Note: the PDK is modified. The flow below ran on ASAP7 with modified .lib files, in which the cells' delays, pin capacitances and power were randomly rescaled. The results are therefore not those of the original ASAP7. The other PDK files (.lef, .gds, wire RC) are unchanged.

$ cat src/rtl/axi4_reg_slice_pkg.sv
// Shared types and payload-width helpers for the AXI4 register slice.
package axi4_reg_slice_pkg;

  typedef enum int {
    MODE_BYPASS = 0,
    MODE_FWD    = 1,
    MODE_FULL   = 2
  } mode_e;

  typedef enum logic [1:0] {
    ST_EMPTY = 2'd0,
    ST_ONE   = 2'd1,
    ST_TWO   = 2'd2
  } fill_e;

  // len(8)+size(3)+burst(2)+lock(1)+cache(4)+prot(3)+qos(4)+region(4)
  localparam int AX_FIXED_W = 29;

  function automatic int ax_width(input int addr_w, input int id_w);
    return id_w + addr_w + AX_FIXED_W;
  endfunction

  function automatic int w_width(input int data_w);
    return data_w + data_w / 8 + 1;
  endfunction

  function automatic int b_width(input int id_w);
    return id_w + 2;
  endfunction

  function automatic int r_width(input int data_w, input int id_w);
    return id_w + data_w + 3;
  endfunction

endpackage

$ cat src/rtl/axi4_ace_if.sv
// AXI4 bus bundle with master/slave modports.
interface axi4_ace_if #(
  parameter int AXI4_ADDRESS_WIDTH = 32,
  parameter int AXI4_DATA_WIDTH    = 128,
  parameter int AXI4_ID_WIDTH      = 4
);
  logic [AXI4_ID_WIDTH-1:0]      awid;
  logic [AXI4_ADDRESS_WIDTH-1:0] awaddr;
  logic [7:0]                    awlen;
  logic [2:0]                    awsize;
  logic [1:0]                    awburst;
  logic                          awlock;
  logic [3:0]                    awcache;
  logic [2:0]                    awprot;
  logic [3:0]                    awqos;
  logic [3:0]                    awregion;
  logic                          awvalid;
  logic                          awready;

  logic [AXI4_DATA_WIDTH-1:0]    wdata;
  logic [AXI4_DATA_WIDTH/8-1:0]  wstrb;
  logic                          wlast;
  logic                          wvalid;
  logic                          wready;

  logic [AXI4_ID_WIDTH-1:0]      bid;
  logic [1:0]                    bresp;
  logic                          bvalid;
  logic                          bready;

  logic [AXI4_ID_WIDTH-1:0]      arid;
  logic [AXI4_ADDRESS_WIDTH-1:0] araddr;
  logic [7:0]                    arlen;
  logic [2:0]                    arsize;
  logic [1:0]                    arburst;
  logic                          arlock;
  logic [3:0]                    arcache;
  logic [2:0]                    arprot;
  logic [3:0]                    arqos;
  logic [3:0]                    arregion;
  logic                          arvalid;
  logic                          arready;

  logic [AXI4_ID_WIDTH-1:0]      rid;
  logic [AXI4_DATA_WIDTH-1:0]    rdata;
  logic [1:0]                    rresp;
  logic                          rlast;
  logic                          rvalid;
  logic                          rready;

  modport master (
    output awid, awaddr, awlen, awsize, awburst, awlock, awcache, awprot, awqos, awregion, awvalid,
    input  awready,
    output wdata, wstrb, wlast, wvalid,
    input  wready,
    input  bid, bresp, bvalid,
    output bready,
    output arid, araddr, arlen, arsize, arburst, arlock, arcache, arprot, arqos, arregion, arvalid,
    input  arready,
    input  rid, rdata, rresp, rlast, rvalid,
    output rready
  );

  modport slave (
    input  awid, awaddr, awlen, awsize, awburst, awlock, awcache, awprot, awqos, awregion, awvalid,
    output awready,
    input  wdata, wstrb, wlast, wvalid,
    output wready,
    output bid, bresp, bvalid,
    input  bready,
    input  arid, araddr, arlen, arsize, arburst, arlock, arcache, arprot, arqos, arregion, arvalid,
    output arready,
    output rid, rdata, rresp, rlast, rvalid,
    input  rready
  );
endinterface

$ cat src/rtl/axi4_reg_slice_chan.sv
// One valid/ready pipeline stage: MODE 0 bypass (0 cycles), 1 forward (1 cycle), 2 full skid (1 cycle).
// Backpressure: bypass passes ready through, forward ready = !dst_vld || dst_rdy, full ready is a flop.
module axi4_reg_slice_chan
  import axi4_reg_slice_pkg::*;
#(
  parameter int WIDTH = 8,
  parameter int MODE  = 2
) (
  input  logic             clk,
  input  logic             rstn,
  input  logic             src_vld,
  output logic             src_rdy,
  input  logic [WIDTH-1:0] src_dat,
  output logic             dst_vld,
  input  logic             dst_rdy,
  output logic [WIDTH-1:0] dst_dat,
  output logic             proto_err
);

  generate
    if (MODE == int'(MODE_BYPASS)) begin : g_bypass
      logic unused_clk;
      assign unused_clk = clk ^ rstn;
      assign dst_vld    = src_vld;
      assign dst_dat    = src_dat;
      assign src_rdy    = dst_rdy;
    end else if (MODE == int'(MODE_FWD)) begin : g_fwd
      logic             vld_q;
      logic [WIDTH-1:0] dat_q;

      assign src_rdy = !vld_q || dst_rdy;
      assign dst_vld = vld_q;
      assign dst_dat = dat_q;

      always_ff @(posedge clk or negedge rstn) begin
        if (!rstn) begin
          vld_q <= 1'b0;
          dat_q <= '0;
        end else if (src_rdy) begin
          vld_q <= src_vld;
          if (src_vld) dat_q <= src_dat;
        end
      end
    end else if (MODE == int'(MODE_FULL)) begin : g_full
      fill_e            state_q, state_d;
      logic             rdy_q;
      logic [WIDTH-1:0] main_q, skid_q;
      logic             acc, take;

      assign acc  = src_vld && rdy_q;
      assign take = dst_vld && dst_rdy;

      // Ready is registered from the next state so neither side sees a combinational path.
      always_ff @(posedge clk or negedge rstn) begin
        if (!rstn) begin
          state_q <= ST_EMPTY;
          rdy_q   <= 1'b1;
        end else begin
          state_q <= state_d;
          rdy_q   <= (state_d != ST_TWO);
        end
      end

      always_comb begin
        state_d = state_q;
        case (state_q)
          ST_EMPTY: if (acc) state_d = ST_ONE;
          ST_ONE: begin
            if (acc && !take)      state_d = ST_TWO;
            else if (!acc && take) state_d = ST_EMPTY;
          end
          ST_TWO:   if (take) state_d = ST_ONE;
          default:  state_d = ST_EMPTY;
        endcase
      end

      always_comb begin
        dst_vld = (state_q != ST_EMPTY);
        src_rdy = rdy_q;
      end

      always_ff @(posedge clk or negedge rstn) begin
        if (!rstn) begin
          main_q <= '0;
          skid_q <= '0;
        end else if (state_q == ST_TWO) begin
          if (take) main_q <= skid_q;
        end else if (acc) begin
          if (state_q == ST_EMPTY || take) main_q <= src_dat;
          else                             skid_q <= src_dat;
        end
      end

      assign dst_dat = main_q;
    end else begin : g_bad
      $fatal(1, "axi4_reg_slice_chan: unsupported MODE %0d", MODE);
    end
  endgenerate

`ifdef AXI4_REG_SLICE_CHECK_EN
  logic             prev_vld_q, prev_rdy_q, err_q, viol;
  logic [WIDTH-1:0] prev_dat_q;

  // A beat offered but not taken must stay valid and stable.
  assign viol = prev_vld_q && !prev_rdy_q && (!src_vld || (src_dat != prev_dat_q));

  always_ff @(posedge clk or negedge rstn) begin
    if (!rstn) begin
      prev_vld_q <= 1'b0;
      prev_rdy_q <= 1'b0;
      prev_dat_q <= '0;
      err_q      <= 1'b0;
    end else begin
      prev_vld_q <= src_vld;
      prev_rdy_q <= src_rdy;
      prev_dat_q <= src_dat;
      if (viol) err_q <= 1'b1;
    end
  end

  always @(posedge clk) begin
    if (rstn && viol && !err_q) $error("axi4_reg_slice_chan: src handshake violation");
  end

  assign proto_err = err_q;
`else
  assign proto_err = 1'b0;
`endif

endmodule

$ cat src/rtl/axi4_reg_slice.sv
// AXI4 register slice: one independent stage per channel (AW/W/AR s->m, B/R m->s); packs payloads only.
// Optional upstream handshake checker enabled by macro AXI4_REG_SLICE_CHECK_EN.
module axi4_reg_slice
  import axi4_reg_slice_pkg::*;
#(
  parameter int AXI4_ADDRESS_WIDTH = 32,
  parameter int AXI4_DATA_WIDTH    = 128,
  parameter int AXI4_ID_WIDTH      = 4,
  parameter int AW_MODE            = 2,
  parameter int W_MODE             = 2,
  parameter int B_MODE             = 2,
  parameter int AR_MODE            = 2,
  parameter int R_MODE             = 2
) (
  input  logic       clk,
  input  logic       rstn,
  axi4_ace_if.slave  s,
  axi4_ace_if.master m,
  output logic       proto_err
);

  localparam int AXW = ax_width(AXI4_ADDRESS_WIDTH, AXI4_ID_WIDTH);
  localparam int WW  = w_width(AXI4_DATA_WIDTH);
  localparam int BW  = b_width(AXI4_ID_WIDTH);
  localparam int RW  = r_width(AXI4_DATA_WIDTH, AXI4_ID_WIDTH);

  logic [AXW-1:0] aw_src, aw_dst, ar_src, ar_dst;
  logic [WW-1:0]  w_src, w_dst;
  logic [BW-1:0]  b_src, b_dst;
  logic [RW-1:0]  r_src, r_dst;
  logic [4:0]     chan_err;

  assign aw_src = {s.awid, s.awaddr, s.awlen, s.awsize, s.awburst, s.awlock,
                   s.awcache, s.awprot, s.awqos, s.awregion};
  assign {m.awid, m.awaddr, m.awlen, m.awsize, m.awburst, m.awlock,
          m.awcache, m.awprot, m.awqos, m.awregion} = aw_dst;

  assign w_src = {s.wdata, s.wstrb, s.wlast};
  assign {m.wdata, m.wstrb, m.wlast} = w_dst;

  assign b_src = {m.bid, m.bresp};
  assign {s.bid, s.bresp} = b_dst;

  assign ar_src = {s.arid, s.araddr, s.arlen, s.arsize, s.arburst, s.arlock,
                   s.arcache, s.arprot, s.arqos, s.arregion};
  assign {m.arid, m.araddr, m.arlen, m.arsize, m.arburst, m.arlock,
          m.arcache, m.arprot, m.arqos, m.arregion} = ar_dst;

  assign r_src = {m.rid, m.rdata, m.rresp, m.rlast};
  assign {s.rid, s.rdata, s.rresp, s.rlast} = r_dst;

  axi4_reg_slice_chan #(.WIDTH(AXW), .MODE(AW_MODE)) u_aw (
    .clk(clk), .rstn(rstn),
    .src_vld(s.awvalid), .src_rdy(s.awready), .src_dat(aw_src),
    .dst_vld(m.awvalid), .dst_rdy(m.awready), .dst_dat(aw_dst),
    .proto_err(chan_err[0])
  );

  axi4_reg_slice_chan #(.WIDTH(WW), .MODE(W_MODE)) u_w (
    .clk(clk), .rstn(rstn),
    .src_vld(s.wvalid), .src_rdy(s.wready), .src_dat(w_src),
    .dst_vld(m.wvalid), .dst_rdy(m.wready), .dst_dat(w_dst),
    .proto_err(chan_err[1])
  );

  axi4_reg_slice_chan #(.WIDTH(BW), .MODE(B_MODE)) u_b (
    .clk(clk), .rstn(rstn),
    .src_vld(m.bvalid), .src_rdy(m.bready), .src_dat(b_src),
    .dst_vld(s.bvalid), .dst_rdy(s.bready), .dst_dat(b_dst),
    .proto_err(chan_err[2])
  );

  axi4_reg_slice_chan #(.WIDTH(AXW), .MODE(AR_MODE)) u_ar (
    .clk(clk), .rstn(rstn),
    .src_vld(s.arvalid), .src_rdy(s.arready), .src_dat(ar_src),
    .dst_vld(m.arvalid), .dst_rdy(m.arready), .dst_dat(ar_dst),
    .proto_err(chan_err[3])
  );

  axi4_reg_slice_chan #(.WIDTH(RW), .MODE(R_MODE)) u_r (
    .clk(clk), .rstn(rstn),
    .src_vld(m.rvalid), .src_rdy(m.rready), .src_dat(r_src),
    .dst_vld(s.rvalid), .dst_rdy(s.rready), .dst_dat(r_dst),
    .proto_err(chan_err[4])
  );

  assign proto_err = |chan_err;

endmodule

$ cat src/flat_wrapper.sv
// flat-port wrapper written by rule: the top's interface ports become plain ports
module axi4_reg_slice_flat import axi4_reg_slice_pkg::*;
#(
  parameter int AXI4_ADDRESS_WIDTH = 32,
  parameter int AXI4_DATA_WIDTH    = 128,
  parameter int AXI4_ID_WIDTH      = 4,
  parameter int AW_MODE            = 2,
  parameter int W_MODE             = 2,
  parameter int B_MODE             = 2,
  parameter int AR_MODE            = 2,
  parameter int R_MODE             = 2
)
  (clk, rstn, proto_err, s_awid, s_awaddr, s_awlen, s_awsize, s_awburst, s_awlock, s_awcache, s_awprot, s_awqos, s_awregion, s_awvalid, s_awready, s_wdata, s_wstrb, s_wlast, s_wvalid, s_wready, s_bid, s_bresp, s_bvalid, s_bready, s_arid, s_araddr, s_arlen, s_arsize, s_arburst, s_arlock, s_arcache, s_arprot, s_arqos, s_arregion, s_arvalid, s_arready, s_rid, s_rdata, s_rresp, s_rlast, s_rvalid, s_rready, m_awid, m_awaddr, m_awlen, m_awsize, m_awburst, m_awlock, m_awcache, m_awprot, m_awqos, m_awregion, m_awvalid, m_awready, m_wdata, m_wstrb, m_wlast, m_wvalid, m_wready, m_bid, m_bresp, m_bvalid, m_bready, m_arid, m_araddr, m_arlen, m_arsize, m_arburst, m_arlock, m_arcache, m_arprot, m_arqos, m_arregion, m_arvalid, m_arready, m_rid, m_rdata, m_rresp, m_rlast, m_rvalid, m_rready);
  axi4_ace_if #(.AXI4_ADDRESS_WIDTH(AXI4_ADDRESS_WIDTH), .AXI4_DATA_WIDTH(AXI4_DATA_WIDTH), .AXI4_ID_WIDTH(AXI4_ID_WIDTH)) s_i ();
  axi4_ace_if #(.AXI4_ADDRESS_WIDTH(AXI4_ADDRESS_WIDTH), .AXI4_DATA_WIDTH(AXI4_DATA_WIDTH), .AXI4_ID_WIDTH(AXI4_ID_WIDTH)) m_i ();
  input  logic clk;
  input  logic rstn;
  output logic proto_err;
  input wire logic [$bits(s_i.awid)-1:0] s_awid;
  input wire logic [$bits(s_i.awaddr)-1:0] s_awaddr;
  input wire logic [$bits(s_i.awlen)-1:0] s_awlen;
  input wire logic [$bits(s_i.awsize)-1:0] s_awsize;
  input wire logic [$bits(s_i.awburst)-1:0] s_awburst;
  input wire logic [$bits(s_i.awlock)-1:0] s_awlock;
  input wire logic [$bits(s_i.awcache)-1:0] s_awcache;
  input wire logic [$bits(s_i.awprot)-1:0] s_awprot;
  input wire logic [$bits(s_i.awqos)-1:0] s_awqos;
  input wire logic [$bits(s_i.awregion)-1:0] s_awregion;
  input wire logic [$bits(s_i.awvalid)-1:0] s_awvalid;
  output wire logic [$bits(s_i.awready)-1:0] s_awready;
  input wire logic [$bits(s_i.wdata)-1:0] s_wdata;
  input wire logic [$bits(s_i.wstrb)-1:0] s_wstrb;
  input wire logic [$bits(s_i.wlast)-1:0] s_wlast;
  input wire logic [$bits(s_i.wvalid)-1:0] s_wvalid;
  output wire logic [$bits(s_i.wready)-1:0] s_wready;
  output wire logic [$bits(s_i.bid)-1:0] s_bid;
  output wire logic [$bits(s_i.bresp)-1:0] s_bresp;
  output wire logic [$bits(s_i.bvalid)-1:0] s_bvalid;
  input wire logic [$bits(s_i.bready)-1:0] s_bready;
  input wire logic [$bits(s_i.arid)-1:0] s_arid;
  input wire logic [$bits(s_i.araddr)-1:0] s_araddr;
  input wire logic [$bits(s_i.arlen)-1:0] s_arlen;
  input wire logic [$bits(s_i.arsize)-1:0] s_arsize;
  input wire logic [$bits(s_i.arburst)-1:0] s_arburst;
  input wire logic [$bits(s_i.arlock)-1:0] s_arlock;
  input wire logic [$bits(s_i.arcache)-1:0] s_arcache;
  input wire logic [$bits(s_i.arprot)-1:0] s_arprot;
  input wire logic [$bits(s_i.arqos)-1:0] s_arqos;
  input wire logic [$bits(s_i.arregion)-1:0] s_arregion;
  input wire logic [$bits(s_i.arvalid)-1:0] s_arvalid;
  output wire logic [$bits(s_i.arready)-1:0] s_arready;
  output wire logic [$bits(s_i.rid)-1:0] s_rid;
  output wire logic [$bits(s_i.rdata)-1:0] s_rdata;
  output wire logic [$bits(s_i.rresp)-1:0] s_rresp;
  output wire logic [$bits(s_i.rlast)-1:0] s_rlast;
  output wire logic [$bits(s_i.rvalid)-1:0] s_rvalid;
  input wire logic [$bits(s_i.rready)-1:0] s_rready;
  output wire logic [$bits(m_i.awid)-1:0] m_awid;
  output wire logic [$bits(m_i.awaddr)-1:0] m_awaddr;
  output wire logic [$bits(m_i.awlen)-1:0] m_awlen;
  output wire logic [$bits(m_i.awsize)-1:0] m_awsize;
  output wire logic [$bits(m_i.awburst)-1:0] m_awburst;
  output wire logic [$bits(m_i.awlock)-1:0] m_awlock;
  output wire logic [$bits(m_i.awcache)-1:0] m_awcache;
  output wire logic [$bits(m_i.awprot)-1:0] m_awprot;
  output wire logic [$bits(m_i.awqos)-1:0] m_awqos;
  output wire logic [$bits(m_i.awregion)-1:0] m_awregion;
  output wire logic [$bits(m_i.awvalid)-1:0] m_awvalid;
  input wire logic [$bits(m_i.awready)-1:0] m_awready;
  output wire logic [$bits(m_i.wdata)-1:0] m_wdata;
  output wire logic [$bits(m_i.wstrb)-1:0] m_wstrb;
  output wire logic [$bits(m_i.wlast)-1:0] m_wlast;
  output wire logic [$bits(m_i.wvalid)-1:0] m_wvalid;
  input wire logic [$bits(m_i.wready)-1:0] m_wready;
  input wire logic [$bits(m_i.bid)-1:0] m_bid;
  input wire logic [$bits(m_i.bresp)-1:0] m_bresp;
  input wire logic [$bits(m_i.bvalid)-1:0] m_bvalid;
  output wire logic [$bits(m_i.bready)-1:0] m_bready;
  output wire logic [$bits(m_i.arid)-1:0] m_arid;
  output wire logic [$bits(m_i.araddr)-1:0] m_araddr;
  output wire logic [$bits(m_i.arlen)-1:0] m_arlen;
  output wire logic [$bits(m_i.arsize)-1:0] m_arsize;
  output wire logic [$bits(m_i.arburst)-1:0] m_arburst;
  output wire logic [$bits(m_i.arlock)-1:0] m_arlock;
  output wire logic [$bits(m_i.arcache)-1:0] m_arcache;
  output wire logic [$bits(m_i.arprot)-1:0] m_arprot;
  output wire logic [$bits(m_i.arqos)-1:0] m_arqos;
  output wire logic [$bits(m_i.arregion)-1:0] m_arregion;
  output wire logic [$bits(m_i.arvalid)-1:0] m_arvalid;
  input wire logic [$bits(m_i.arready)-1:0] m_arready;
  input wire logic [$bits(m_i.rid)-1:0] m_rid;
  input wire logic [$bits(m_i.rdata)-1:0] m_rdata;
  input wire logic [$bits(m_i.rresp)-1:0] m_rresp;
  input wire logic [$bits(m_i.rlast)-1:0] m_rlast;
  input wire logic [$bits(m_i.rvalid)-1:0] m_rvalid;
  output wire logic [$bits(m_i.rready)-1:0] m_rready;
  assign s_i.awid = s_awid;
  assign s_i.awaddr = s_awaddr;
  assign s_i.awlen = s_awlen;
  assign s_i.awsize = s_awsize;
  assign s_i.awburst = s_awburst;
  assign s_i.awlock = s_awlock;
  assign s_i.awcache = s_awcache;
  assign s_i.awprot = s_awprot;
  assign s_i.awqos = s_awqos;
  assign s_i.awregion = s_awregion;
  assign s_i.awvalid = s_awvalid;
  assign s_awready = s_i.awready;
  assign s_i.wdata = s_wdata;
  assign s_i.wstrb = s_wstrb;
  assign s_i.wlast = s_wlast;
  assign s_i.wvalid = s_wvalid;
  assign s_wready = s_i.wready;
  assign s_bid = s_i.bid;
  assign s_bresp = s_i.bresp;
  assign s_bvalid = s_i.bvalid;
  assign s_i.bready = s_bready;
  assign s_i.arid = s_arid;
  assign s_i.araddr = s_araddr;
  assign s_i.arlen = s_arlen;
  assign s_i.arsize = s_arsize;
  assign s_i.arburst = s_arburst;
  assign s_i.arlock = s_arlock;
  assign s_i.arcache = s_arcache;
  assign s_i.arprot = s_arprot;
  assign s_i.arqos = s_arqos;
  assign s_i.arregion = s_arregion;
  assign s_i.arvalid = s_arvalid;
  assign s_arready = s_i.arready;
  assign s_rid = s_i.rid;
  assign s_rdata = s_i.rdata;
  assign s_rresp = s_i.rresp;
  assign s_rlast = s_i.rlast;
  assign s_rvalid = s_i.rvalid;
  assign s_i.rready = s_rready;
  assign m_awid = m_i.awid;
  assign m_awaddr = m_i.awaddr;
  assign m_awlen = m_i.awlen;
  assign m_awsize = m_i.awsize;
  assign m_awburst = m_i.awburst;
  assign m_awlock = m_i.awlock;
  assign m_awcache = m_i.awcache;
  assign m_awprot = m_i.awprot;
  assign m_awqos = m_i.awqos;
  assign m_awregion = m_i.awregion;
  assign m_awvalid = m_i.awvalid;
  assign m_i.awready = m_awready;
  assign m_wdata = m_i.wdata;
  assign m_wstrb = m_i.wstrb;
  assign m_wlast = m_i.wlast;
  assign m_wvalid = m_i.wvalid;
  assign m_i.wready = m_wready;
  assign m_i.bid = m_bid;
  assign m_i.bresp = m_bresp;
  assign m_i.bvalid = m_bvalid;
  assign m_bready = m_i.bready;
  assign m_arid = m_i.arid;
  assign m_araddr = m_i.araddr;
  assign m_arlen = m_i.arlen;
  assign m_arsize = m_i.arsize;
  assign m_arburst = m_i.arburst;
  assign m_arlock = m_i.arlock;
  assign m_arcache = m_i.arcache;
  assign m_arprot = m_i.arprot;
  assign m_arqos = m_i.arqos;
  assign m_arregion = m_i.arregion;
  assign m_arvalid = m_i.arvalid;
  assign m_i.arready = m_arready;
  assign m_i.rid = m_rid;
  assign m_i.rdata = m_rdata;
  assign m_i.rresp = m_rresp;
  assign m_i.rlast = m_rlast;
  assign m_i.rvalid = m_rvalid;
  assign m_rready = m_i.rready;
  axi4_reg_slice #(.AXI4_ADDRESS_WIDTH(AXI4_ADDRESS_WIDTH), .AXI4_DATA_WIDTH(AXI4_DATA_WIDTH), .AXI4_ID_WIDTH(AXI4_ID_WIDTH), .AW_MODE(AW_MODE), .W_MODE(W_MODE), .B_MODE(B_MODE), .AR_MODE(AR_MODE), .R_MODE(R_MODE)) u_core (.clk(clk), .rstn(rstn), .s(s_i), .m(m_i), .proto_err(proto_err));
endmodule
$ cat config.mk
export PLATFORM = asap7
export DESIGN_NAME = axi4_reg_slice_flat
export DESIGN_NICKNAME = d
export VERILOG_FILES = /design/src/rtl/axi4_reg_slice_pkg.sv /design/src/rtl/axi4_ace_if.sv /design/src/rtl/axi4_reg_slice_chan.sv /design/src/rtl/axi4_reg_slice.sv /design/src/flat_wrapper.sv
export SDC_FILE = /design/constraint.sdc
export NUM_CORES = 1
export LEC_CHECK = 0
export BC_NLDM_LIB_FILES = /design/modified/asap7sc7p5t_AO_RVT_FF_nldm_211120.lib /design/modified/asap7sc7p5t_INVBUF_RVT_FF_nldm_220122.lib /design/modified/asap7sc7p5t_OA_RVT_FF_nldm_211120.lib /design/modified/asap7sc7p5t_SIMPLE_RVT_FF_nldm_211120.lib /design/modified/asap7sc7p5t_SEQ_RVT_FF_nldm_220123.lib
export BUFFER_PORTS_ARGS = -buffer_cell BUFx2_ASAP7_75t_R
export CAP_MARGIN = 5
export CORE_ASPECT_RATIO = 1.1
export CORE_UTILIZATION = 27
export CORNER = BC
export DETAILED_ROUTE_END_ITERATION = 10
export HOLD_SLACK_MARGIN = 6.0
export PLACE_DENSITY = 0.47
export SLEW_MARGIN = 20
export SYNTH_ARGS = -nofsm -noshare
export SYNTH_HDL_FRONTEND = slang
export SYNTH_SLANG_ARGS = --single-unit
$ cat constraint.sdc
# times in ps, capacitances in fF
create_clock -name clk -period 220 [get_ports clk]
set_input_delay 44 -clock clk [delete_from_list [all_inputs] [get_ports clk]]
set_output_delay 44 -clock clk [all_outputs]
set_load 10 [all_outputs]
$ cat asap7_excerpts/config.mk
# Some lines of asap7/config.mk
# The design's config.mk overrides what is set with ?=.
export DONT_USE_CELLS          = *x1p*_ASAP7* *xp*_ASAP7*
export DONT_USE_CELLS          += SDF* ICG*
export PLACE_DENSITY ?= 0.60
export MIN_ROUTING_LAYER       ?= M2
export MIN_CLK_ROUTING_LAYER   ?= M4
export MAX_ROUTING_LAYER       ?= M7
$ cat asap7_excerpts/tech.lef
# Some lines of asap7/lef/asap7_tech_1x_201209.lef
LAYER M2
  TYPE ROUTING ;
  DIRECTION HORIZONTAL ;
  WIDTH 0.018 ;
  PITCH 0.045 0.036 ;
END M2
LAYER M3
  TYPE ROUTING ;
  DIRECTION VERTICAL ;
  PITCH 0.036 ;
  WIDTH 0.018 ;
END M3
LAYER M4
  TYPE ROUTING ;
  DIRECTION HORIZONTAL ;
  PITCH 0.048 ;
  WIDTH 0.024 ;
END M4
LAYER M5
  TYPE ROUTING ;
  DIRECTION VERTICAL ;
  PITCH 0.048 ;
  WIDTH 0.024 ;
END M5
LAYER M6
  TYPE ROUTING ;
  DIRECTION HORIZONTAL ;
  PITCH 0.064 ;
  WIDTH 0.032 ;
END M6
LAYER M7
  TYPE ROUTING ;
  DIRECTION VERTICAL ;
  PITCH 0.064 ;
  WIDTH 0.032 ;
  TYPE ROUTING ;
  DIRECTION VERTICAL ;
END M7
# Some lines of asap7/lef/asap7sc7p5t_28_R_1x_220121a.lef
SITE asap7sc7p5t
  CLASS CORE ;
  SIZE 0.054 BY 0.270 ;
END asap7sc7p5t
$ cat asap7_excerpts/setRC.tcl
# Some lines of asap7/setRC.tcl
# Resistance in kohm and capacitance in fF, per um of wire. Final timing uses extracted values instead.
set_layer_rc -layer M2 -resistance 4.62311E-02 -capacitance 1.84542E-01
set_layer_rc -layer M3 -resistance 3.63251E-02 -capacitance 1.53955E-01
set_layer_rc -layer M4 -resistance 2.03083E-02 -capacitance 1.89434E-01
set_layer_rc -layer M5 -resistance 1.93005E-02 -capacitance 1.71593E-01
set_layer_rc -layer M6 -resistance 1.18619E-02 -capacitance 1.76146E-01
set_layer_rc -layer M7 -resistance 1.25311E-02 -capacitance 1.47030E-01
set_wire_rc -signal -resistance 3.23151E-02 -capacitance 1.73323E-01
set_wire_rc -clock -resistance 5.13971E-02 -capacitance 1.44549E-01
$ cat asap7_excerpts/modified/cells.lib
/* modified .lib: these are not the original PDK's values */
/* An excerpt, not the whole library; the values are the modified ones that the flow read. It holds,
   for a selection of cell families, the type with the most instances after synthesis. Some cells of
   the worst setup path after layout are included. Delay tables are given for some arcs of that
   path, cut to the rows and columns near its slews and loads. Of an arc's conditions, only those
   that set its delay on the path are kept. The other tables are samples, cut to their first index
   points. Units and nominal conditions, the same in each file, are given once. Everything else is
   left out. */
/* /design/modified/asap7sc7p5t_AO_RVT_FF_nldm_211120.lib (modified) */
library (asap7sc7p5t_AO_RVT_FF_nldm_211120) {
  delay_model : table_lookup;
  capacitive_load_unit (1,ff);
  leakage_power_unit : "1pW";
  time_unit : "1ps";
  voltage_unit : "1V";
  nom_voltage : 0.77;
  lu_table_template (delay_template_7x7_x1) {
    variable_1 : input_net_transition;
    variable_2 : total_output_net_capacitance;
  }
  cell (AO21x1_ASAP7_75t_R) {
    area : 0.08748;
    leakage_power () {
      value : 175.512;
    }
    pin (Y) {
      direction : output;
      function : "(A1 * A2) + (B)";
      timing () {
        related_pin : "A1";
        timing_sense : positive_unate;
        timing_type : combinational;
        cell_rise (delay_template_7x7_x1) {
          index_1 ("5, 10, 20");
          index_2 ("0.72, 1.44, 2.88");
          values ( \
            "17.2277, 20.4058, 26.0984", \
            "18.4544, 21.6377, 27.3227", \
            "20.4854, 23.7269, 29.4724" \
          );
        }
      }
    }
    pin (A1) {
      direction : input;
      capacitance : 0.923812;
    }
    pin (A2) {
      direction : input;
      capacitance : 0.944918;
    }
    pin (B) {
      direction : input;
      capacitance : 0.94535;
    }
  }
}
/* /design/modified/asap7sc7p5t_INVBUF_RVT_FF_nldm_220122.lib (modified) */
library (asap7sc7p5t_INVBUF_RVT_FF_nldm_211120) {
  lu_table_template (delay_template_7x7_x1) {
    variable_1 : input_net_transition;
    variable_2 : total_output_net_capacitance;
  }
  cell (BUFx2_ASAP7_75t_R) {
    area : 0.0729;
    leakage_power () {
      value : 200.051;
    }
    pin (Y) {
      direction : output;
      function : "A";
    }
    pin (A) {
      direction : input;
      capacitance : 0.784777;
    }
  }
  cell (BUFx3_ASAP7_75t_R) {
    area : 0.08748;
    pin (Y) {
      direction : output;
      function : "A";
      timing () {
        related_pin : "A";
        timing_sense : positive_unate;
        timing_type : combinational;
        cell_fall (delay_template_7x7_x1) {
          index_1 ("5, 10, 20, 40, 80");
          index_2 ("1.44, 2.88, 5.76, 11.52, 23.04, 46.08, 92.16");
          values ( \
            "9.37498, 10.615, 12.7066, 16.4008, 23.3895, 37.1701, 64.6587", \
            "10.6177, 11.8586, 13.945, 17.6407, 24.6399, 38.4267, 65.9112", \
            "12.9926, 14.2306, 16.3209, 20.0265, 27.0201, 40.7923, 68.2878", \
            "16.5218, 17.859, 20.042, 23.8205, 30.8473, 44.6267, 72.0925", \
            "21.4967, 22.9448, 25.2522, 29.1192, 36.2001, 50.0112, 77.3835" \
          );
        }
      }
    }
    pin (A) {
      direction : input;
      capacitance : 0.943178;
    }
  }
  cell (INVx1_ASAP7_75t_R) {
    area : 0.04374;
    leakage_power () {
      value : 46.6412;
    }
    pin (Y) {
      direction : output;
      function : "!A";
      timing () {
        related_pin : "A";
        timing_sense : negative_unate;
        timing_type : combinational;
        cell_rise (delay_template_7x7_x1) {
          index_1 ("5, 10");
          index_2 ("0.72, 1.44, 2.88");
          values ( \
            "4.16993, 5.75549, 8.86027", \
            "5.35659, 7.10565, 10.1964" \
          );
        }
      }
    }
    pin (A) {
      direction : input;
      capacitance : 0.772599;
    }
  }
}
/* /design/modified/asap7sc7p5t_OA_RVT_FF_nldm_211120.lib (modified) */
library (asap7sc7p5t_OA_RVT_FF_nldm_211120) {
  lu_table_template (delay_template_7x7_x1) {
    variable_1 : input_net_transition;
    variable_2 : total_output_net_capacitance;
  }
  power_lut_template (power_template_7x7_x1) {
    variable_1 : input_transition_time;
    variable_2 : total_output_net_capacitance;
  }
  cell (OA21x2_ASAP7_75t_R) {
    area : 0.10206;
    leakage_power () {
      value : 145.623;
    }
    pin (Y) {
      direction : output;
      function : "(A1 * B) + (A2 * B)";
      timing () {
        related_pin : "B";
        timing_sense : positive_unate;
        timing_type : combinational;
        when : "(A1 * !A2)";
        cell_fall (delay_template_7x7_x1) {
          index_1 ("5, 10");
          index_2 ("1.44, 2.88");
          values ( \
            "10.7221, 12.5824", \
            "12.1442, 14.0054" \
          );
        }
      }
      internal_power () {
        related_pin : "B";
        when : "(!A1 * A2)";
        rise_power (power_template_7x7_x1) {
          index_1 ("5, 10");
          index_2 ("1.44, 2.88, 5.76");
          values ( \
            "0.395769, 0.414084, 0.434494", \
            "0.385015, 0.402115, 0.423609" \
          );
        }
      }
    }
    pin (A1) {
      direction : input;
      capacitance : 0.902801;
    }
    pin (A2) {
      direction : input;
      capacitance : 0.946795;
    }
    pin (B) {
      direction : input;
      capacitance : 0.929029;
    }
  }
  cell (OAI21x1_ASAP7_75t_R) {
    area : 0.11664;
    pin (Y) {
      direction : output;
      function : "(!A1 * !A2) + (!B)";
      timing () {
        related_pin : "A2";
        timing_sense : negative_unate;
        timing_type : combinational;
        cell_rise (delay_template_7x7_x1) {
          index_1 ("5, 10");
          index_2 ("0.72, 1.44");
          values ( \
            "6.55534, 8.17034", \
            "7.56537, 9.20329" \
          );
        }
      }
    }
    pin (A1) {
      direction : input;
      capacitance : 1.80925;
    }
    pin (A2) {
      direction : input;
      capacitance : 1.57522;
    }
    pin (B) {
      direction : input;
      capacitance : 2.01318;
    }
  }
}
/* /design/modified/asap7sc7p5t_SIMPLE_RVT_FF_nldm_211120.lib (modified) */
library (asap7sc7p5t_SIMPLE_RVT_FF_nldm_250407) {
  lu_table_template (delay_template_7x7) {
    variable_1 : input_net_transition;
    variable_2 : total_output_net_capacitance;
  }
  power_lut_template (power_template_7x7) {
    variable_1 : input_transition_time;
    variable_2 : total_output_net_capacitance;
  }
  cell (AND3x1_ASAP7_75t_R) {
    area : 0.08748;
    cell_leakage_power : 144.44;
    leakage_power () {
      value : 144.44;
    }
    pin (Y) {
      direction : output;
      function : "(A * B * C)";
      timing () {
        related_pin : "A";
        timing_sense : positive_unate;
        timing_type : combinational;
        cell_rise (delay_template_7x7) {
          index_1 ("5, 10");
          index_2 ("0.72, 1.44");
          values ( \
            "21.3258, 24.7917", \
            "23.0259, 26.4726" \
          );
        }
      }
    }
    pin (A) {
      direction : input;
      capacitance : 0.738254;
    }
    pin (B) {
      direction : input;
      capacitance : 0.692065;
    }
    pin (C) {
      direction : input;
      capacitance : 0.729321;
    }
  }
  cell (NAND2x1_ASAP7_75t_R) {
    area : 0.08748;
    cell_leakage_power : 108.074;
    leakage_power () {
      value : 108.074;
    }
    pin (Y) {
      direction : output;
      function : "(!A) + (!B)";
      timing () {
        related_pin : "A";
        timing_sense : negative_unate;
        timing_type : combinational;
        cell_rise (delay_template_7x7) {
          index_1 ("5, 10, 20");
          index_2 ("0.72, 1.44, 2.88");
          values ( \
            "9.22838, 11.6111, 16.2427", \
            "11.1788, 13.5758, 18.2389", \
            "14.6302, 17.4822, 22.3292" \
          );
        }
      }
    }
    pin (A) {
      direction : input;
      capacitance : 1.13293;
    }
    pin (B) {
      direction : input;
      capacitance : 1.13458;
    }
  }
  cell (NOR2x1_ASAP7_75t_R) {
    area : 0.08748;
    cell_leakage_power : 77.5252;
    leakage_power () {
      value : 77.5252;
    }
    pin (Y) {
      direction : output;
      function : "(!A * !B)";
      timing () {
        related_pin : "A";
        timing_sense : negative_unate;
        timing_type : combinational;
        cell_rise (delay_template_7x7) {
          index_1 ("5, 10");
          index_2 ("0.72, 1.44");
          values ( \
            "8.9924, 11.496", \
            "10.6076, 13.1912" \
          );
        }
      }
    }
    pin (A) {
      direction : input;
      capacitance : 1.22017;
    }
    pin (B) {
      direction : input;
      capacitance : 1.23669;
    }
  }
  cell (OR3x1_ASAP7_75t_R) {
    area : 0.08748;
    cell_leakage_power : 96.1048;
    leakage_power () {
      value : 96.1048;
    }
    pin (Y) {
      direction : output;
      function : "(A) + (B) + (C)";
      timing () {
        related_pin : "A";
        timing_sense : positive_unate;
        timing_type : combinational;
        cell_fall (delay_template_7x7) {
          index_1 ("40, 80, 160, 320");
          index_2 ("0.72, 1.44");
          values ( \
            "19.8999, 21.8794", \
            "24.8669, 26.8864", \
            "32.4033, 34.5772", \
            "44.5164, 46.8529" \
          );
        }
      }
      internal_power () {
        related_pin : "C";
        rise_power (power_template_7x7) {
          index_1 ("5, 10");
          index_2 ("0.72, 1.44");
          values ( \
            "0.615394, 0.635532", \
            "0.600073, 0.616087" \
          );
        }
      }
    }
    pin (A) {
      direction : input;
      capacitance : 0.895562;
    }
    pin (B) {
      direction : input;
      capacitance : 0.840066;
    }
    pin (C) {
      direction : input;
      capacitance : 0.885387;
    }
  }
  cell (TIEHIx1_ASAP7_75t_R) {
    area : 0.04374;
    cell_leakage_power : 1.15025;
    leakage_power () {
      value : 1.15025;
    }
    pin (H) {
      direction : output;
      function : "1";
    }
  }
  cell (XNOR2x2_ASAP7_75t_R) {
    area : 0.16038;
    cell_leakage_power : 308.73;
    leakage_power () {
      value : 308.73;
    }
    pin (Y) {
      direction : output;
      function : "(A * B) + (!A * !B)";
      timing () {
        related_pin : "A";
        timing_sense : non_unate;
        timing_type : combinational;
        cell_rise (delay_template_7x7) {
          index_1 ("5, 10, 20");
          index_2 ("1.44, 2.88, 5.76");
          values ( \
            "27.3706, 30.3636, 35.737", \
            "28.8957, 31.8958, 37.2639", \
            "31.565, 34.5613, 39.9432" \
          );
        }
      }
    }
    pin (A) {
      direction : input;
      capacitance : 1.42856;
    }
    pin (B) {
      direction : input;
      capacitance : 1.33893;
    }
  }
}
/* /design/modified/asap7sc7p5t_SEQ_RVT_FF_nldm_220123.lib (modified) */
library (asap7sc7p5t_SEQ_RVT_FF_nldm_220123) {
  lu_table_template (delay_template_7x7) {
    variable_1 : input_net_transition;
    variable_2 : total_output_net_capacitance;
  }
  power_lut_template (passive_power_template_7x1) {
    variable_1 : input_transition_time;
  }
  cell (DFFASRHQNx1_ASAP7_75t_R) {
    area : 0.37908;
    leakage_power () {
      value : 312.7;
    }
    pin (QN) {
      direction : output;
      function : "IQN";
      timing () {
        related_pin : "CLK";
        timing_sense : non_unate;
        timing_type : rising_edge;
        cell_fall (delay_template_7x7) {
          index_1 ("10, 20");
          index_2 ("1.44, 2.88");
          values ( \
            "40.2988, 46.3627", \
            "42.9829, 49.0551" \
          );
        }
      }
    }
    pin (CLK) {
      direction : input;
      capacitance : 0.583656;
      internal_power () {
        when : "(!D * !RESETN * !SETN * !QN)";
        rise_power (passive_power_template_7x1) {
          index_1 ("5, 10");
          values ( \
            "0.35457, 0.34944" \
          );
        }
      }
    }
    pin (D) {
      direction : input;
      capacitance : 0.723178;
    }
    pin (RESETN) {
      direction : input;
      capacitance : 0.931374;
    }
    pin (SETN) {
      direction : input;
      capacitance : 1.35077;
    }
    ff (IQN,IQNN) {
      clear : "!SETN";
      clocked_on : "CLK";
      next_state : "!D";
      preset : "!RESETN";
    }
  }
}
Results with the modified .lib:
## After elaboration in Yosys (flattened, before gate mapping)

Cells that the tools add are included.

| operators by class | value |
|---|---|
| reductions and logical operators | 65 |
| multiplexer cells | 45 |
| equal/unequal tests | 20 |
| bitwise operators | 10 |

Operators by type and width:

| kind | number |
|---|---|
| $mux W145 | 4 |
| $mux W135 | 4 |
| $mux W65 | 8 |
| $mux W2 | 20 |
| $pmux W2 S3 | 5 |
| $reduce_and A3 Y1 | 10 |
| $reduce_bool A2 Y1 | 15 |
| $mux W6 | 4 |
| $logic_and A1 B1 Y1 | 20 |
| $ne A2 B2 Y1 const B | 10 |
| $eq A2 B1 Y1 const B | 5 |
| $eq A2 B2 Y1 const B | 5 |
| $logic_not A1 Y1 | 10 |
| $logic_not A2 Y1 | 5 |
| $not A1 Y1 | 10 |
| $logic_or A1 B1 Y1 | 5 |

| word-level totals | value |
|---|---|
| bits in registers | 847 |
| word-level logic and storage cells | 160 |

## Longest topological paths before layout

| logic depth | value |
|---|---|
| depth in word-level cells | 7 |
| depth in mapped cells | 8 |
| mapped depth without buffers | 4 |

## By module

Synthesis repeated with hierarchy kept, for this count alone.

| unflattened totals | value |
|---|---|
| cells, all modules | 4645 |
| area total of the unflattened synthesis | 636.519 um^2 |

By module, submodules not included:

| module | cells each | seq. area each (um^2) | times used | area an instance (um^2) |
|---|---|---|---|---|
| axi4_reg_slice_chan (u_core.u_w) | 1602 | 111.070 | 1 | 220.260 |
| axi4_reg_slice_chan (u_core.u_r) | 1494 | 103.489 | 1 | 204.368 |
| axi4_reg_slice_chan (u_core.u_ar ...) | 730 | 50.418 | 2 | 99.873 |
| axi4_reg_slice_chan (u_core.u_b) | 88 | 5.686 | 1 | 12.028 |
| axi4_reg_slice | 1 | 0.000 | 1 | 0.117 |

## Least setup slack after synthesis

Ideal clock, no wire load.

| timing path | value |
|---|---|
| kind | register to register |
| from | register u_core.u_r.g_full.state_q[0] |
| to | register u_core.u_r.g_full.main_q[100], in the netlist u_core.u_r.dst_dat[100] |
| library setup time | 14.4 ps |
| slack | -49.7 ps |
| arrival | 255.3 ps |
| buffers on the path | 2 |
| stages on the path, launching flop included | 7 |
| path through | DFFASRHQNx1 -> NAND2x2 -> AOI211x1 -> BUFx2 -> BUFx2 -> OR3x1 -> OAI21x1 |

| on the way | value |
|---|---|
| word-level cells in the longest chain between the ends | 5 |

Ends and longest elaborated chain:

| what | line | text |
|---|---|---|
| start: declaration | axi4_reg_slice_chan.sv:45 | `fill_e state_q, state_d;` |
| start signal: assignment | axi4_reg_slice_chan.sv:59 | `state_q <= state_d;` |
| $reduce_bool A2 Y1 * | axi4_reg_slice_chan.sv:78 | `dst_vld = (state_q != ST_EMPTY);` |
| net s_rvalid | flat_wrapper.sv:56 | `output wire logic [$bits(s_i.rvalid)-1:0] s_rvalid;` |
| $logic_and A1 B1 Y1 * | axi4_reg_slice_chan.sv:51 | `assign take = dst_vld && dst_rdy;` |
| $logic_or A1 B1 Y1 | axi4_reg_slice_chan.sv:89 | `if (state_q == ST_EMPTY \|\| take) main_q <= src_dat;` |
| $reduce_bool A2 Y1 (no line) | - |  |
| $reduce_and A3 Y1 (no line) * | - |  |
| end signal: assignment | axi4_reg_slice_chan.sv:87 | `if (take) main_q <= skid_q;` |
| end signal: assignment | axi4_reg_slice_chan.sv:89 |  |
| end: declaration | axi4_reg_slice_chan.sv:47 | `logic [WIDTH-1:0] main_q, skid_q;` |

The timed path passes the listed nets; every way through them passes the cells marked *.
A chain may end at the register's enable or synchronous reset.

## Worst setup path after layout

| timing path | value |
|---|---|
| from | register u_core.u_r.g_full.state_q[1] |
| to | register u_core.u_r.g_full.main_q[73], in the netlist u_core.u_r.dst_dat[73] |

| on the way | value |
|---|---|
| word-level cells in the longest chain between the ends | 5 |

Ends and longest elaborated chain:

| what | line |
|---|---|
| $reduce_bool A2 Y1 | axi4_reg_slice_chan.sv:78 |
| $logic_and A1 B1 Y1 | axi4_reg_slice_chan.sv:51 |
| $logic_or A1 B1 Y1 | axi4_reg_slice_chan.sv:89 |
| $reduce_bool A2 Y1 (no line) | - |
| $reduce_and A3 Y1 (no line) | - |

Parallel ways exist; a longest one is shown, timed or not.

## Use of the excerpt's cells after synthesis

Cells by type:

| cell type | number | area of all instances (um^2) |
|---|---|---|
| INVx1 | 860 | 37.616 |
| DFFASRHQNx1 | 847 | 321.081 |
| OR3x1 | 834 | 72.958 |
| OA21x2 | 426 | 43.478 |
| AO21x1 | 420 | 36.742 |
| NOR2x1 | 417 | 36.479 |
| OAI21x1 | 414 | 48.289 |
| BUFx2 | 349 | 25.442 |
| AND3x1 | 14 | 1.225 |
| NAND2x1 | 11 | 0.962 |
| BUFx3 | 8 | 0.700 |
| XNOR2x2 | 1 | 0.160 |
| TIEHIx1 | 1 | 0.044 |
| types not in the excerpt (11) | 38 | 4.287 |
| all cells | 4640 | 629.462 |

## Worst setup path after layout, arc by arc

Extracted parasitics: loads include the wires, and delays are computed at the effective capacitance, not at the whole load.

| launch | value |
|---|---|
| kind | register to register |
| clock arrival at the launching flip-flop | 63.1 ps |

Arc by arc:

| cell type | arc | edge in and out | wire delay to the input (ps) | slew at the input (ps) | load (fF) | cell delay (ps) |
|---|---|---|---|---|---|---|
| DFFASRHQNx1 | CLK->QN | rise->fall | 0.0 | 13.1 | 2.05 | 43.6 |
| BUFx3 | A->Y | fall->fall | 0.1 | 21.9 | 1.88 | 13.7 |
| BUFx3 | A->Y | fall->fall | 0.1 | 5.4 | 38.79 | 23.4 |
| BUFx12f | A->Y | fall->fall | 18.5 | 79.4 | 71.55 | 22.8 |
| OR3x1 | A->Y | fall->fall | 41.9 | 131.9 | 1.05 | 30.7 |
| OA21x2 | B->Y | fall->fall | 0.1 | 9.5 | 1.79 | 12.4 |
| OAI21x1 | A2->Y | fall->rise | 0.2 | 8.7 | 1.08 | 8.1 |

| at the end point | value |
|---|---|
| arrival | 278.7 ps |
| required time | 269.1 ps |
| slack | -9.6 ps |

Results with the modified .lib:
==> qor.txt <==
Worst skew pair latency - 69 ps
Row count - 187
CP endpoint - u_core.u_r.dst_dat[73]$_DFFE_PN0P_
Crit path from - u_core.u_r.g_full.state_q[1]$_DFF_PN0_
TritonCTS Sinks - 847
TritonCTS buffer count - 40
Gpl congestion - 0.570
Tot Pwr - 46.5 mW
Die W - 48.0 µm
Combinational power share - 56.7%
Main synth FF type - DFFASRHQNx1
DR iter-0 viols - 1070
R2R Path Start - u_core.u_r.g_full.state_q[1]$_DFF_PN0_
Aggregate global routing overflow - 0
Synth unique cells - 24
DRT antenna net count - 0
Clock Tree Root - BUFx16f
CP Data Arrival Time - 279 ps
DRT M2 WL - 7.67 mm
Setup CP Type - flop to flop
Vias in the first global route - 48800
Final hold vios - 0
Switching share of total power - 39.3%
Net switching power - 18.3 mW
Pre-CTS setup slack - 6.79 ps
Failing checks - negative setup slack
Unrepaired setup endpoints after global routing - yes
Vias - 54600
Syn Area/Cell - 0.136 µm²
Layout cell share with drive strength beyond 1 - 40.5%
DR WL M3 - 10.2 mm
Kind of cell adding the most delay to the critical path - buffers and inverters
Reg power frac - 27.7%
IO buf count - 853
WP data required - 269 ps
Ports - 855
Synth area leader - DFFASRHQNx1
Max cap viols - 0
Diodes inserted - 0
Leakage - 784 nW
CP Buf/Inv Count - 3
Most common cell in the synthesized netlist - INVx1
Largest cells by area after synthesis - DFFASRHQNx1 51%, OR3x1 12%, OAI21x1 7.7%, OA21x2 6.9%, INVx1 6.0%
Worst Tran Pin Value - 202 ps
Die Ht - 52.6 µm
Setup TNS - -80.8 ps
Setup violations, final - 19
Post-synthesis sequential area ratio - 51.0%
Max-slew violation count - 0
Crit-path max FO - 62
Ys Warns - 1
Startpoint Class - flop
DR pass1 iterations - 4
Total GRT Usage - 9.10%
RR Endpoint - u_core.u_r.dst_dat[73]$_DFFE_PN0P_
Final nets - 8202
Post-Layout Cell Count - 8272
Fmax - 4360 MHz
CTS tree - done
Slew HR - 36.9%
Worst path cell trace - BUFx3 > BUFx3 > BUFx12f > OR3x1 > OA21x2 > OAI21x1
Setup crit end kind - flop
Clock skew - 8.14 ps
CP peak stage delay - 44 ps
Post-synthesis cell area - 629 µm²
Average wire per standard cell - 2.44 µm
Routed WL - 20.2 mm
Clock tree buffer depth - 3
DIE AREA - 0.00253 mm²
Top cells by count, synth - 860 x INVx1, 847 x DFFASRHQNx1, 834 x OR3x1
M4 WL - 1.68 mm
Mapped Cells - 4640
Slowest-stage cell, CP - DFFASRHQNx1
Largest net degree at the start of global routing - 91
Final worst-path cycle share - 104%
Async SR Flop Fraction - 100%
Setup WS post-layout - -9.59 ps
Peak VDD IR - 18.8 mV
R2R Setup Slk - -10 ps
Post-layout util - 38.0%
Residual DRC count - 0
Power Dens Cells - 52600 mW/mm²
Number of synthesized register bits - 847
Minimum clock period - 230 ps
Vias/cell - 6.61
# H-tree levels - 2
Core Area - 0.00232 mm²
P_int - 28.2 mW
Post-DP HPWL - 13.7 mm
Placed insts - 6680
Global-route wire length before repair - 29.3 mm
Starting Density - 27.1%
Post-synth top area share - 51.0%
Worst min path class - input pin to flop
Power share of the clock group - 15.6%
R2r worst-path depth - 6
CP Depth - 6
Crit-path most repeated cell - BUFx3
Status - finished, violations left
Area Growth Syn to Fin - 40.4%
Clock slew seen by the registers of the worst setup and hold paths - 13 ps
-- metrics by stage --
step | instance area (µm²) | hold slack (ps)
final | 884 | 10.5
after floorplan | 667 | 19.2
after CTS | 868 | -14.0
after global routing | 884 | 5.91
after detailed placement | 745 | 42.5
after global placement | 745 | 42.3
-- kinds of logic after synthesis --
| logic type | after synthesis | share of synthesized area [%] |
|---|---|---|
| AOI/OAI and AO/OA | 1273 | 20.7 |
| xor gates and xnor gates | 1 | 0.0255 |
| buffers and inverters | 1223 | 10.3 |
| DFF | 847 | 51.0 |
| other | 2 | 0.0139 |
| and+or+nand+nor | 1294 | 18.0 |
-- final cells by class --
type                    count  area [µm²]
fillers                 11600        1440
flip-flops and latches    847         321
multi-input cells        2568         246
repair buffers           2609         206
inverters                 860        37.8
tie cells                 848        37.1
clock buffers              52        19.5
well taps                 468        13.6
clock inverters            20        2.20
-- placed cells by master (no fill, tap or decap), drive strengths merged --
cell       Yosys  routed
BUF          363    2661
AO221          1       1
OA21         426     426
OR4            5       5
TIEHI          1     847
TIELO          1       1
NOR2         417     417
AND2           9       9
AOI21          4       4
AND4           2       2
AOI211         1       1
OAI21        414     414
CKINVDC        0       3
DFFASRHQN    847     847
OA211          7       7
AND3          14      14
AO21         420     420
XNOR2          1       1
NAND2         12      12
INV          860     877
OR3          834     834
OR5            1       1
-- flip-flops by register name (all words and copies together), names as in the netlist --
register,cells
u_core.u_w.dst_dat,145
u_core.u_w.g_full.skid_q,145
u_core.u_r.dst_dat,135
u_core.u_r.g_full.skid_q,135
u_core.u_ar.dst_dat,65
u_core.u_ar.g_full.skid_q,65
u_core.u_aw.dst_dat,65
u_core.u_aw.g_full.skid_q,65
u_core.u_b.dst_dat,6
u_core.u_b.g_full.skid_q,6
u_core.u_ar.g_full.state_q,2
u_core.u_aw.g_full.state_q,2
u_core.u_b.g_full.state_q,2
u_core.u_r.g_full.state_q,2
u_core.u_w.g_full.state_q,2
u_core.u_ar.src_rdy,1
u_core.u_aw.src_rdy,1
u_core.u_b.src_rdy,1
u_core.u_r.src_rdy,1
u_core.u_w.src_rdy,1
-- power groups by stage --
stage / logic (mW) / clock network (mW) / registers, mW
after floorplan: 18.2 / 0 / 12.7
after global placement: 23.0 / 0 / 13.0
after detailed placement: 23.1 / 0 / 13.0
after CTS: 25.9 / 7.32 / 12.9
after global routing: 27.0 / 7.47 / 13.0
final: 26.4 / 7.23 / 12.9
-- worst min path at each step --
stage / to / start / depth (start not counted)
finish: u_core.u_aw.g_full.skid_q[0]$_DFFE_PN0P_ / s_awregion[0] / 3
global route: u_core.u_aw.g_full.skid_q[0]$_DFFE_PN0P_ / s_awregion[0] / 3
CTS: u_core.u_w.g_full.skid_q[74]$_DFFE_PN0P_ / s_wdata[57] / 2
detailed placement: u_core.u_w.dst_dat[91]$_DFFE_PN0P_ / u_core.u_w.dst_dat[91]$_DFFE_PN0P_ / 2
global placement: u_core.u_ar.dst_dat[26]$_DFFE_PN0P_ / rstn / 1
floorplan: u_core.u_ar.src_rdy$_DFF_PN1_ / rstn / 0
-- per-layer routing --
metal | GRT usage (%) | share of wire, % | vias to the layer above
M1 | - | - | 20300
M2 | 20.8 | 38 | 30900
M3 | 19.2 | 50 | 2918
M4 | 2.42 | 8.3 | 582
M5 | 1.97 | 3.4 | 0
M6 | 0 | 0 | 0
M7 | 0 | 0 | -
-- what timing repair did --
item,CTS,global route
cloned,2,9
gates resized for setup,33,71
endpoints found under the setup margin,6,312
pin swaps,15,31
setup buffers,15,42
hold buffers,1355,99
endpoints found under the hold margin,896,142
-- tightest hold or removal path, stage by stage --
cell	delay (ps)
BUFx2	8
BUFx2	11
AO21x1	22
(Power assumes the default switching activity.)
